==> config.mk <==
export PLATFORM = ihp-sg13g2
export DESIGN_NAME = display_scan_ctrl
export DESIGN_NICKNAME = d
export VERILOG_FILES = /design/src/rtl/display_scan_ctrl.sv
export SDC_FILE = /design/constraint.sdc
export NUM_CORES = 1
export LEC_CHECK = 0
export ABC_AREA = 1
export BUFFER_PORTS_ARGS = -buffer_cell sg13g2_buf_2
export CORE_MARGIN = 35
export CORE_UTILIZATION = 52
export CTS_CLUSTER_SIZE = 8
export DETAILED_ROUTE_END_ITERATION = 10
export GPL_TIMING_DRIVEN = 0
export PLACE_DENSITY = 0.86
export SYNTH_ARGS = -nofsm -noshare
export SYNTH_HDL_FRONTEND = slang
export SYNTH_SLANG_ARGS = --single-unit
==> constraint.sdc <==
create_clock -name clk -period 1.4 [get_ports clk]
set_input_delay 0 -clock clk [delete_from_list [all_inputs] [get_ports clk]]
set_output_delay 0 -clock clk [all_outputs]
set_load 0.03 [all_outputs]
==> src/rtl/display_scan_ctrl.sv <==
// display_scan_ctrl
// Scan scheduler for a 3-digit multiplexed 7-segment display.
// Each digit gets a slot of SCAN_DIV clocks. The first BLANK_CYC clocks of a
// slot are blank to avoid ghosting, and the digit is shown for the rest of the
// slot. A BCD value loaded through load/load_ack sits in a pending register and
// is moved into the displayed (shadow) register only at a frame boundary or
// while idle. A frame therefore never mixes digits from two different values.
//
// Ports:
//   clk        - system clock
//   reset      - asynchronous active-high reset
//   enable     - scanning enable; low forces IDLE
//   bcd_in     - {hundreds, tens, units} BCD value to capture
//   load       - single-cycle capture request for bcd_in
//   lz_blank   - leading-zero suppression enable
//   load_ack   - pulses when a captured value becomes the displayed value
//   frame_done - pulses after the last hundreds-digit cycle of a frame
//   display    - one-hot digit enable (001 units, 010 tens, 100 hundreds)
//   digit_disp - active-high segments {a,b,c,d,e,f,g}
module display_scan_ctrl #(
  parameter int SCAN_DIV  = 33333,
  parameter int BLANK_CYC = 1000
) (
  input  logic        clk,
  input  logic        reset,
  input  logic        enable,
  input  logic [11:0] bcd_in,
  input  logic        load,
  input  logic        lz_blank,
  output logic        load_ack,
  output logic        frame_done,
  output logic [2:0]  display,
  output logic [6:0]  digit_disp
);

  localparam int CW = (SCAN_DIV > 2) ? $clog2(SCAN_DIV) : 1;
  localparam logic [CW-1:0] SLOT_LAST  = CW'(SCAN_DIV - 1);
  localparam logic [CW-1:0] SHOW_START = CW'(BLANK_CYC);

  typedef enum logic [1:0] {IDLE, BLANK, SHOW} state_t;

  state_t          state_q, state_d;
  logic [1:0]      digitIdx_q, digitIdx_d;
  logic [CW-1:0]   slotCnt_q, slotCnt_d;
  logic            pendValid_q, pendValid_d;
  logic [11:0]     pendData_q, pendData_d;
  logic [11:0]     shadow_q, shadow_d;
  logic            loadAck_q, loadAck_d;
  logic            frameDone_q, frameDone_d;
  logic [2:0]      display_q, display_d;
  logic [6:0]      segs_q, segs_d;
  logic            frameEnd;
  logic            transfer;
  logic [3:0]      selDigit;
  logic            suppress;

  function automatic logic [6:0] decodeSeg(input logic [3:0] digit);
    case (digit)
      4'd0:    decodeSeg = 7'b1111110;
      4'd1:    decodeSeg = 7'b0110000;
      4'd2:    decodeSeg = 7'b1101101;
      4'd3:    decodeSeg = 7'b1111001;
      4'd4:    decodeSeg = 7'b0110011;
      4'd5:    decodeSeg = 7'b1011011;
      4'd6:    decodeSeg = 7'b1011111;
      4'd7:    decodeSeg = 7'b1110000;
      4'd8:    decodeSeg = 7'b1111111;
      4'd9:    decodeSeg = 7'b1111011;
      default: decodeSeg = 7'b0000000;
    endcase
  endfunction

  // Slot scheduler: one counter spans the whole slot; the blank/show split is
  // derived from where the counter sits relative to BLANK_CYC.
  always_comb begin
    state_d    = state_q;
    digitIdx_d = digitIdx_q;
    slotCnt_d  = slotCnt_q;
    frameEnd   = (state_q == SHOW) && (digitIdx_q == 2'd2) &&
                 (slotCnt_q == SLOT_LAST) && enable;
    if (!enable) begin
      state_d    = IDLE;
      digitIdx_d = 2'd0;
      slotCnt_d  = '0;
    end else begin
      case (state_q)
        IDLE: begin
          state_d    = BLANK;
          digitIdx_d = 2'd0;
          slotCnt_d  = '0;
        end
        BLANK, SHOW: begin
          if (slotCnt_q == SLOT_LAST) begin
            slotCnt_d  = '0;
            state_d    = BLANK;
            digitIdx_d = (digitIdx_q == 2'd2) ? 2'd0 : digitIdx_q + 2'd1;
          end else begin
            slotCnt_d = slotCnt_q + 1'b1;
            state_d   = (slotCnt_d >= SHOW_START) ? SHOW : BLANK;
          end
        end
        default: begin
          state_d    = IDLE;
          digitIdx_d = 2'd0;
          slotCnt_d  = '0;
        end
      endcase
    end
  end

  // Load handshake. The transfer always uses the pending value from before
  // this edge, so a coincident load stays pending for the next opportunity.
  // Blocking a transfer right after an ack keeps load_ack from ever being
  // high on two consecutive cycles while idle.
  always_comb begin
    transfer    = pendValid_q && !loadAck_q && (frameEnd || (state_q == IDLE));
    shadow_d    = transfer ? pendData_q : shadow_q;
    pendData_d  = load ? bcd_in : pendData_q;
    pendValid_d = load ? 1'b1 : (transfer ? 1'b0 : pendValid_q);
    loadAck_d   = transfer;
    frameDone_d = frameEnd;
  end

  // Output registers are computed from the next state, so the outputs line
  // up with the state that is entered on this edge.
  always_comb begin
    display_d = 3'b000;
    segs_d    = 7'b0000000;
    case (digitIdx_d)
      2'd0:    selDigit = shadow_d[3:0];
      2'd1:    selDigit = shadow_d[7:4];
      default: selDigit = shadow_d[11:8];
    endcase
    suppress = lz_blank &&
               (((digitIdx_d == 2'd2) && (shadow_d[11:8] == 4'd0)) ||
                ((digitIdx_d == 2'd1) && (shadow_d[11:4] == 8'd0)));
    if (state_d == SHOW) begin
      display_d = 3'b001 << digitIdx_d;
      segs_d    = suppress ? 7'b0000000 : decodeSeg(selDigit);
    end
  end

  always_ff @(posedge clk or posedge reset) begin
    if (reset) begin
      state_q     <= IDLE;
      digitIdx_q  <= 2'd0;
      slotCnt_q   <= '0;
      pendValid_q <= 1'b0;
      pendData_q  <= 12'h000;
      shadow_q    <= 12'h000;
      loadAck_q   <= 1'b0;
      frameDone_q <= 1'b0;
      display_q   <= 3'b000;
      segs_q      <= 7'b0000000;
    end else begin
      state_q     <= state_d;
      digitIdx_q  <= digitIdx_d;
      slotCnt_q   <= slotCnt_d;
      pendValid_q <= pendValid_d;
      pendData_q  <= pendData_d;
      shadow_q    <= shadow_d;
      loadAck_q   <= loadAck_d;
      frameDone_q <= frameDone_d;
      display_q   <= display_d;
      segs_q      <= segs_d;
    end
  end

  assign load_ack   = loadAck_q;
  assign frame_done = frameDone_q;
  assign display    = display_q;
  assign digit_disp = segs_q;

endmodule
==> results of run 1 <==
## what timing repair did
item                                   in CTS  in global routing
pin swaps                                  25                 26
hold buffers                               18                  0
resized for setup                          41                 24
setup buffers                              83                 22
setup endpoints to repair                  26                 28
endpoints found under the hold margin      15                  0
## cell usage after synthesis (all sizes together)
cell	count	area, um^2
dfrbpq	57	2790
inv	40	229
xnor2	6	87.1
xor2	1	14.5
and3	3	38.1
nand2b	9	81.6
or2	1	9.07
nor2b	6	58.1
nand3	19	172
nor3	12	123
nand4	5	54.4
a21o	1	12.7
a21oi	4	36.3
nor4	2	32.7
buf	4	36.3
nand2	75	566
o21ai	19	172
mux2	2	36.3
nor2	35	272
and2	6	54.4
## cells by family after synthesis
group / count (synthesis) / synth area share (%)
and+or+nand+nor: 173 / 30.0
DFF: 57 / 57.2
buffers and inverters: 44 / 5.43
xor gates and xnor gates: 7 / 2.08
muxes: 2 / 0.744
AOI/OAI and AO/OA: 24 / 4.54
## final cells by class
cell class	count	area, um^2	area share [%]
sequential	57	2810	40.3
multi-input combinational	206	1970	28.2
timing repair buffer	147	1390	19.9
clock buffer	25	450	6.45
inverter	40	254	3.64
buffer	4	67.1	0.962
clock inverter	7	38.1	0.546
## worst max path at each step
stage                       start             to  slack, ns  depth (start not counted)
global placement     slotCnt_q[6]  digit_disp[2]      -0.54                         14
CTS                 slotCnt_q[10]  digit_disp[3]      -0.39                         16
finish               slotCnt_q[3]  digit_disp[1]      -0.58                         18
global route         slotCnt_q[3]  digit_disp[1]      -0.69                         18
floorplan            slotCnt_q[0]  digit_disp[2]      -0.16                         12
detailed placement   slotCnt_q[6]  digit_disp[2]      -0.85                         17
## stage by stage
| step | util (%) | hold WS (ns) | TNS, ns | std cells |
|---|---|---|---|---|
| after floorplan | - | 0.0914 | -1.19 | 307 |
| after global placement | 58.9 | 0.164 | -15.62 | 334 |
| after detailed placement | 60.1 | 0.170 | -9.26 | 349 |
| after CTS | 78.1 | 0.00176 | -4.25 | 479 |
| after global routing | 79.7 | 0.0400 | -8.57 | 486 |
| final | 79.7 | 0.0412 | -6.54 | 486 |
## state kept, by name, indices dropped and copies added, names as in the netlist
name         cells
slotCnt_q       16
pendData_q      12
shadow_q        12
digit_disp       7
display          3
digitIdx_q       2
state_q          2
frame_done       1
load_ack         1
pendValid_q      1
## placed cells by master, fill, tap and decap left out
master,netlist,layout
xor2_1,1,1
dlygate4sd3_1,0,18
nor2_2,5,17
mux2_1,2,2
nor2_1,30,18
o21ai_1,19,19
buf_4,1,4
xnor2_1,6,6
buf_16,0,2
nand3_1,19,19
dfrbpq_1,57,45
buf_2,0,35
nor2b_2,1,2
nor2b_1,5,4
nor3_1,10,9
and2_1,6,6
a21o_1,1,1
nand2_1,69,50
a21oi_1,4,2
inv_2,6,8
inv_1,34,35
nor4_2,1,2
dfrbpq_2,0,12
nand2_2,6,25
and3_1,3,3
a21oi_2,0,2
or2_1,1,1
nand2b_1,9,9
inv_4,0,4
buf_1,3,99
buf_8,0,18
nor3_2,2,3
nand4_1,5,5
## worst max-delay path, cell delays in order, from the launching register on
cell	delay [ns]
dfrbpq_2	0.21
inv_4	0.03
nand4_1	0.14
nor2_2	0.11
buf_2	0.10
nand2_2	0.09
buf_1	0.09
nor2_1	0.07
nor2_1	0.06
nor2_2	0.10
nor2_2	0.11
nand2_2	0.05
nand2_2	0.05
nor2_2	0.09
inv_2	0.06
o21ai_1	0.22
buf_1	0.14
nor2b_1	0.04
nor3_1	0.07
## metal layers
layer	vias to the layer above	track usage, %
Metal5	-	0
Metal4	2	0
Metal3	161	7.92
Metal2	1328	15.6
Metal1	1366	-
## report_power, final
part           switching (mW)  internal, mW
clock network           0.510         0.938
registers              0.0383          2.40
logic                   0.382         0.306
total                   0.930          3.64
==> flow_summary_export.csv, run 1 <==
group,metric,value,unit
outcome,outcome,"finished, violations left",
outcome,violations,"max-fanout violations, negative setup slack",
setup_path,critPathCaptureType,"flop",
drt,viasPerCell,5.88,
finish,final_nets,490,
finish,post-route-cell-area,6980,um^2
finish,areaGrowthSynthToFinish,43.0,%
drt,route.detailed.drc,0,
placement,portBuffers,27,
cts,cts_root_buf,"buf_4",
worst_hold_path,holdPathStages,4,
sta,hold_viol,0,
cts,cts_tree,"done",
pwr,power_density,656,nW/um^2
drt,antenna_left,0,
cts,htreeDepth,4,
global_route,grt_max_degree,17,
setup_path,reg2reg_to,"digit_disp[1]",
drt,routedWlPerCell,24.9,um
setup_path,critPathLaunchType,"flop",
logic_synthesis,syn_area,4880,um^2
placement,dpl_worst_slack,-0.852,ns
finish,diodes,0,
pwr,cellLeakagePower,174,nW
drt,totalWireLength,12100,um
drt,vias,2857,
floorplan,die_h,167,um
logic_synthesis,yosys_warnings,1,
global_route,grt-ovfl-total,0,
sta,setup-violations-final,17,
finish,fillCellCount,320,
setup_path,critical_path_class,"flop to flop",
cts,path_clk_slew,0.03,ns
cts,clk_latency,0.33,ns
drt,first_pass_iters,5,
logic_synthesis,synth-seq-cells,57,
global_route,antenna_found_initial,0,
sta,skew,0.00957,ns
cts,cts_sinks,57,
floorplan,rows,24,
pwr,power,4.57,mW
logic_synthesis,synth_cells,307,
setup_path,r2r_setup_slack,-0.58,ns
floorplan,core,8750,um^2
worst_hold_path,whs_endpoint,"pendData_q[6]",
setup_path,crit_fanout,5,
worst_hold_path,hold_class,"input pin to flop",
setup_path,r2r_cells,18,
sta,timing.final.max_slew_violations,0,
placement,placedInstanceArea,5260,um^2
global_route,grt_pass1_wl,18200,um
worst_hold_path,hp-start,"load",
sta,slew_headroom,90.7,%
sta,fin_crit_sh,142,%
sta,grt_setup_unrepaired,"true",
setup_path,worst_ep_arrival_time,2.18,ns
cts,cts_max_path_buffers,2,
finish,drive_gt1_share,27.6,%
drt,dr_wl_metal3,4490,um
sta,finalWorstSetupSlack,-0.581,ns
sta,drv_fanout,1,
job,drv_cap,0,
drt,drt_iter0_drc,278,
logic_synthesis,synth_fp_nets,324,
global_route,grt.total_usage,5.67,%
pwr,peakVddDrop,34000,uV
floorplan,tap_cells,0,
setup_path,required,1.60,ns
sta,period_needed,1.98,ns
floorplan,dieWidth,167,um
cts,cts_buffers,17,
sta,fmax,0.505,GHz
logic_synthesis,synth.distinct_cells,27,
floorplan,io_pins,29,
global_route,grt_pass1_vias,2727,
drt,top_layer_used,"Metal5",
logic_synthesis,postSynthAreaPerCell,15.9,um^2
drt,wl_metal4,842,um
floorplan,start_util,55.7,%
drt,wl_metal2,6760,um
placement,place.gp.congestion,0.500,
logic_synthesis,ys_seq_area_share,57.2,%
floorplan,die_area,27800,um^2
sta,tightest_slew,0.234,ns
setup_path,r2r_start,"slotCnt_q[3]",
placement,post-dp-hpwl,6690,um
Note: power is estimated with default switching activity, not from simulation.
==> run 2: changes to the inputs <==
Settings changed: CORE_UTILIZATION 52 to 62, PLACE_DENSITY 0.86 to 0.95.
Clock period 1.4 ns to 2.57 ns, I/O delays scaled along.
==> flow_summary_export.csv, run 2 (synthesis gave the netlist of run 1 again) <==
group,metric,value,unit
cts,cts_root_buf,"buf_4",
outcome,outcome,"finished, violations left",
global_route,grt_max_degree,17,
drt,wl_metal4,580,um
sta,skew,0.00344,ns
finish,drive_gt1_share,16.9,%
cts,cts_buffers,17,
cts,postCtsSetupBuffers,0,
drt,route.detailed.drc,0,
setup_path,required,2.75,ns
floorplan,start_util,66.4,%
finish,largestRegisters,"slotCnt_q x16, pendData_q x12, shadow_q x12",
finish,areaGrowthSynthToFinish,21.8,%
floorplan,tap_cells,0,
finish,top_register,"slotCnt_q",
sta,fmax,0.460,GHz
drt,dr_wl_metal3,3980,um
placement,portBuffers,27,
cts,path_clk_slew,0.03,ns
floorplan,rows,22,
global_route,grt.total_usage,5.12,%
worst_hold_path,hp-start,"load",
sta,setup-violations-final,0,
outcome,violations,"max-fanout violations",
setup_path,cp_common_cell,"nand2_1",
cts,post_cts_resized,0,
cts,cts_max_path_buffers,2,
cts,htreeDepth,4,
cts,cts_sinks,57,
setup_path,critPathBufInv,4,
global_route,antenna_found_initial,0,
drt,totalWireLength,9430,um
job,drv_cap,0,
finish,final_nets,402,
setup_path,r2r_cells,16,
setup_path,reg2reg_to,"digit_disp[3]",
cts,cts_tree,"done",
finish,final_cell_mix,"69 x nand2_1, 57 x dfrbpq_1, 41 x inv_1, 30 x nor2_1, 27 x buf_2",
global_route,grt_pass1_wl,15000,um
drt,antenna_left,0,
pwr,peakVddDrop,3610,uV
setup_path,r2r_setup_slack,0.40,ns
setup_path,r2r_start,"slotCnt_q[10]",
setup_path,path_cells,"inv_1 -> nand4_1 -> nor2_1 -> nand3_1 -> nand2_2 -> nand2_2 -> buf_1 -> buf_4 -> buf_1 -> o21ai_1 -> nor3_1 -> nand2_1 -> nand2_1 -> nand2_1 -> nand3_1 -> nor3_1",
worst_hold_path,hold_class,"input pin to flop",
worst_hold_path,holdPathStages,4,
drt,drt_iter0_drc,221,
global_route,grt_pass1_vias,2302,
setup_path,worst_ep_arrival_time,2.36,ns
floorplan,die_h,159,um
drt,first_pass_iters,4,
setup_path,crit_path_max_incr_delay,0.20,ns
setup_path,critPathCaptureType,"flop",
sta,slew_headroom,90.7,%
setup_path,critPathLaunchType,"flop",
finish,layout_commonest_cell,"nand2_1",
sta,hold_viol,0,
drt,viasPerCell,5.97,
floorplan,io_pins,29,
floorplan,core,7340,um^2
sta,fin_crit_sh,84.5,%
finish,diodes,0,
drt,vias,2327,
pwr,power,2.32,mW
floorplan,die_area,25200,um^2
drt,routedWlPerCell,24.2,um
sta,tightest_slew,0.234,ns
worst_hold_path,whs_endpoint,"pendData_q[6]",
pwr,cellLeakagePower,138,nW
placement,post-dp-hpwl,6710,um
setup_path,slowest_stage,"o21ai_1",
drt,wl_metal2,4870,um
floorplan,dieWidth,159,um
sta,timing.final.max_slew_violations,0,
setup_path,crit_fanout,8,
sta,grt_setup_unrepaired,"false",
sta,fin_setup_tns,0,ns
sta,period_needed,2.17,ns
cts,clk_latency,0.32,ns
pwr,power_density,391,nW/um^2
placement,place.gp.congestion,0.493,
finish,largest_reg_flops,16,
setup_path,critical_path_class,"flop to flop",
global_route,grt-ovfl-total,0,
sta,drv_fanout,1,
setup_path,cpLargestDelayFamily,"simple AND/OR/NAND/NOR gates",
==> run 2: cell types whose count changed in the layout (fill, tap and decap cells not counted), sizes merged <==
cell / change
dlygate4sd3: -1
buf: -95
==> run 2: cell type report <==
cell class              instances  area (um^2)
flip-flops and latches         57         2790
multi-input cells             206         1820
fillers                       251         1400
repair buffers                 59          631
clock buffers                  17          392
inverters                      40          229
clock inverters                 7         38.1
plain buffers                   4         36.3
==> run 2: power breakdown <==
group | internal [mW] | switching (mW)
Combinational | 0.100 | 0.160
Sequential | 1.31 | 0.0186
Clock | 0.475 | 0.260
Total | 1.88 | 0.439
==> run 2: through the flow <==
stage / area [um^2] / instances / hold WS [ns] / util [%] / worst slack (ns)
after floorplan: 4880 / 307 / 0.0914 / - / 1.00
after global placement: 5120 / 334 / 0.164 / 69.8 / 0.724
after detailed placement: 5230 / 349 / 0.167 / 71.2 / 0.478
after CTS: 5940 / 390 / 0.00338 / 80.9 / 0.409
after global routing: 5940 / 390 / 0.00849 / 80.9 / 0.200
final: 5940 / 390 / 0.0157 / 80.9 / 0.398
==> run 2: worst max-delay path by stage <==
| stage | from | end | slack [ns] | cells past startpoint |
|---|---|---|---|---|
| global route | slotCnt_q[10] | digit_disp[3] | 0.20 | 16 |
| detailed placement | slotCnt_q[3] | digit_disp[3] | 0.48 | 16 |
| floorplan | slotCnt_q[3] | digit_disp[1] | 1.00 | 12 |
| finish | slotCnt_q[10] | digit_disp[3] | 0.40 | 16 |
| CTS | slotCnt_q[9] | digit_disp[3] | 0.41 | 15 |
| global placement | state_q[0] | digit_disp[4] | 0.72 | 12 |
==> run 2: worst reg2reg max path: stages (launching register included) <==
cell      delay, ns
dfrbpq_1       0.19
inv_1          0.07
nand4_1        0.13
nor2_1         0.14
nand3_1        0.15
nand2_2        0.09
nand2_2        0.08
buf_1          0.17
buf_4          0.12
buf_1          0.15
o21ai_1        0.20
nor3_1         0.08
nand2_1        0.04
nand2_1        0.05
nand2_1        0.04
nand3_1        0.20
nor3_1         0.13
==> run 2: timing repair <==
action                                  4_1_cts  5_1_grt
hold endpoints to repair                     16        0
endpoints found under the setup margin        0        0
hold buffers                                 17        0
==> run 2: routing by layer <==
metal   global-route usage [%]  part of all wire, %  up-vias
Metal1                       -                    -     1183
Metal2                    13.4                   52     1050
Metal3                    7.72                   42       92
Metal4                       0                  6.1        2
Metal5                       0                0.042        -
==> run 3: changes to the inputs <==
Settings changed: CORE_UTILIZATION 62 to 52, PLACE_DENSITY 0.95 to 0.86.
Clock period 2.57 ns to 1.9 ns, I/O delays scaled along.
==> flow_summary_export.csv, run 3 (synthesis gave the netlist of run 1 again) <==
group,metric,value,unit
outcome,outcome,"finished, violations left",
outcome,violations,"max-fanout violations, negative setup slack",
floorplan,tap_cells,0,
sta,fin_crit_sh,101,%
sta,fin_setup_tns,-0.0211,ns
cts,cts_max_path_buffers,2,
floorplan,start_util,55.7,%
placement,post-dp-hpwl,6800,um
finish,drive_gt1_share,22.0,%
drt,viasPerCell,5.70,
drt,totalWireLength,9990,um
placement,portBuffers,27,
sta,hold_viol,0,
floorplan,die_h,167,um
sta,grt_setup_unrepaired,"true",
drt,dr_wl_metal3,3900,um
cts,cts_sinks,57,
drt,route.detailed.drc,0,
sta,timing.final.max_slew_violations,0,
finish,layout_commonest_cell,"nand2_1",
setup_path,worst_ep_arrival_time,2.13,ns
pwr,sw_frac_of_total,19.4,%
finish,seqCellArea,2800,um^2
placement,place.gp.congestion,0.509,
drt,first_pass_iters,4,
setup_path,critical_path_class,"flop to flop",
cts,path_clk_slew,0.03,ns
finish,areaGrowthSynthToFinish,32.1,%
finish,final_nets,444,
sta,fmax,0.521,GHz
global_route,grt_pass1_vias,2285,
setup_path,critPathLaunchType,"flop",
pwr,cellLeakagePower,193,nW
finish,diodes,0,
floorplan,core,8750,um^2
floorplan,dieWidth,167,um
cts,cts_root_buf,"buf_4",
global_route,grt-ovfl-total,0,
sta,slew_headroom,90.7,%
pwr,combPwrFrac,13.9,%
floorplan,io_pins,29,
finish,fillCellCount,378,
pwr,power_frac_seq,55.4,%
setup_path,crit_fanout,8,
floorplan,rows,24,
finish,top_register,"slotCnt_q",
pwr,switching_power,628,uW
pwr,intPower,2.61,mW
finish,multi_input_area,1890,um^2
drt,routedWlPerCell,23.1,um
cts,cts_tree,"done",
drt,antenna_left,0,
sta,finalWorstSetupSlack,-0.0207,ns
pwr,peakVddDrop,4510,uV
global_route,antenna_found_initial,0,
worst_hold_path,hold_class,"input pin to flop",
sta,period_needed,1.92,ns
global_route,grt_pass1_wl,14200,um
drt,vias,2461,
setup_path,critPathCaptureType,"flop",
global_route,grt.total_usage,4.45,%
sta,skew,0.00603,ns
finish,largestRegisters,"slotCnt_q x16, pendData_q x12, shadow_q x12",
finish,final_cell_mix,"64 x nand2_1, 53 x buf_1, 51 x dfrbpq_1, 38 x inv_1, 29 x buf_2",
floorplan,die_area,27800,um^2
pwr,power,3.24,mW
drt,wl_metal4,499,um
cts,clk_latency,0.33,ns
sta,tightest_slew,0.234,ns
pwr,power_density,503,nW/um^2
pwr,power.share.clock,30.7,%
cts,cts_buffers,17,
finish,largest_reg_flops,16,
cts,htreeDepth,4,
sta,setup-violations-final,2,
setup_path,required,2.11,ns
sta,drv_fanout,1,
drt,wl_metal2,5590,um
job,drv_cap,0,
placement,dpl_worst_slack,-0.281,ns
drt,top_layer_used,"Metal4",
global_route,grt_max_degree,17,
drt,drt_iter0_drc,162,
sta,hold_ws,0.0209,ns
-- run 3: cell count changes in the layout (fill, tap and decap cells not counted), moves of 2 or more --
cell      before  now
nor3_2         2    4
inv_2          6    8
buf_16         0    2
dfrbpq_1      57   51
nor2_2         5   11
nor2_1        30   24
nand2_1       69   64
nor3_1        10    8
buf_2         27   29
dfrbpq_2       0    6
inv_1         41   38
nand2_2        6   11
buf_1         18   53
-- run 3: power groups by stage --
stage	clock, mW	sequential [mW]	combinational [mW]
after global routing	1.06	1.80	0.496
after CTS	1.01	1.79	0.349
final	0.995	1.79	0.451
after detailed placement	0	1.81	0.314
after floorplan	0	1.80	0.228
after global placement	0	1.80	0.287
-- run 3: timing repair --
| action | CTS | global route |
|---|---|---|
| pin swaps | 4 | 22 |
| endpoints found under the setup margin | 7 | 11 |
| hold buffers | 18 | 0 |
| gates resized for setup | 7 | 28 |
| setup buffers | 5 | 37 |
| endpoints found under the hold margin | 15 | 0 |
-- run 3: stage by stage --
stage               cell area, um^2  cells  util, %
finish                         6440    432     73.6
detailed placement             5230    349     59.8
CTS                            6030    396     68.9
global route                   6440    432     73.6
global placement               5120    334     58.5
floorplan                      4880    307        -
-- run 3: worst max-delay path, cell delays in order (launching register included) --
cell      delay, ns
dfrbpq_2       0.20
inv_1          0.06
nand4_1        0.14
nor2_2         0.12
nand3_1        0.15
nand2_2        0.07
nand2_2        0.07
buf_8          0.10
buf_16         0.08
buf_16         0.07
nand2_2        0.03
o21ai_1        0.10
nand2_1        0.09
nand3_1        0.13
inv_1          0.08
o21ai_1        0.11
xor2_1         0.13
nor2_1         0.06
-- run 3: worst paths after layout --
path                               from       endpoint  slack [ns]  cells after the start
max                        slotCnt_q[3]  digit_disp[6]       -0.02                     17
min                                load  pendData_q[6]        0.02                      3
max reg2reg                slotCnt_q[3]  digit_disp[6]       -0.02                     17
min reg2reg                slotCnt_q[0]   slotCnt_q[0]        0.27                      1
max in group asynchronous         reset    shadow_q[4]        1.14                      6
min in group asynchronous         reset    shadow_q[8]        0.20                      4
-- run 3: layer usage --
metal	vias to the layer above	track usage [%]
Metal1	1272	-
Metal2	1099	11.3
Metal3	90	6.83
Metal4	0	0.171
Metal5	-	0
-- run 3: area by class of cell --
cell class              count  share of cell area (%)
clock buffers              17                    6.08
plain buffers               4                    1.04
clock inverters             7                   0.591
repair buffers            101                    15.8
multi-input cells         206                    29.3
flip-flops and latches     57                    43.5
inverters                  40                    3.69
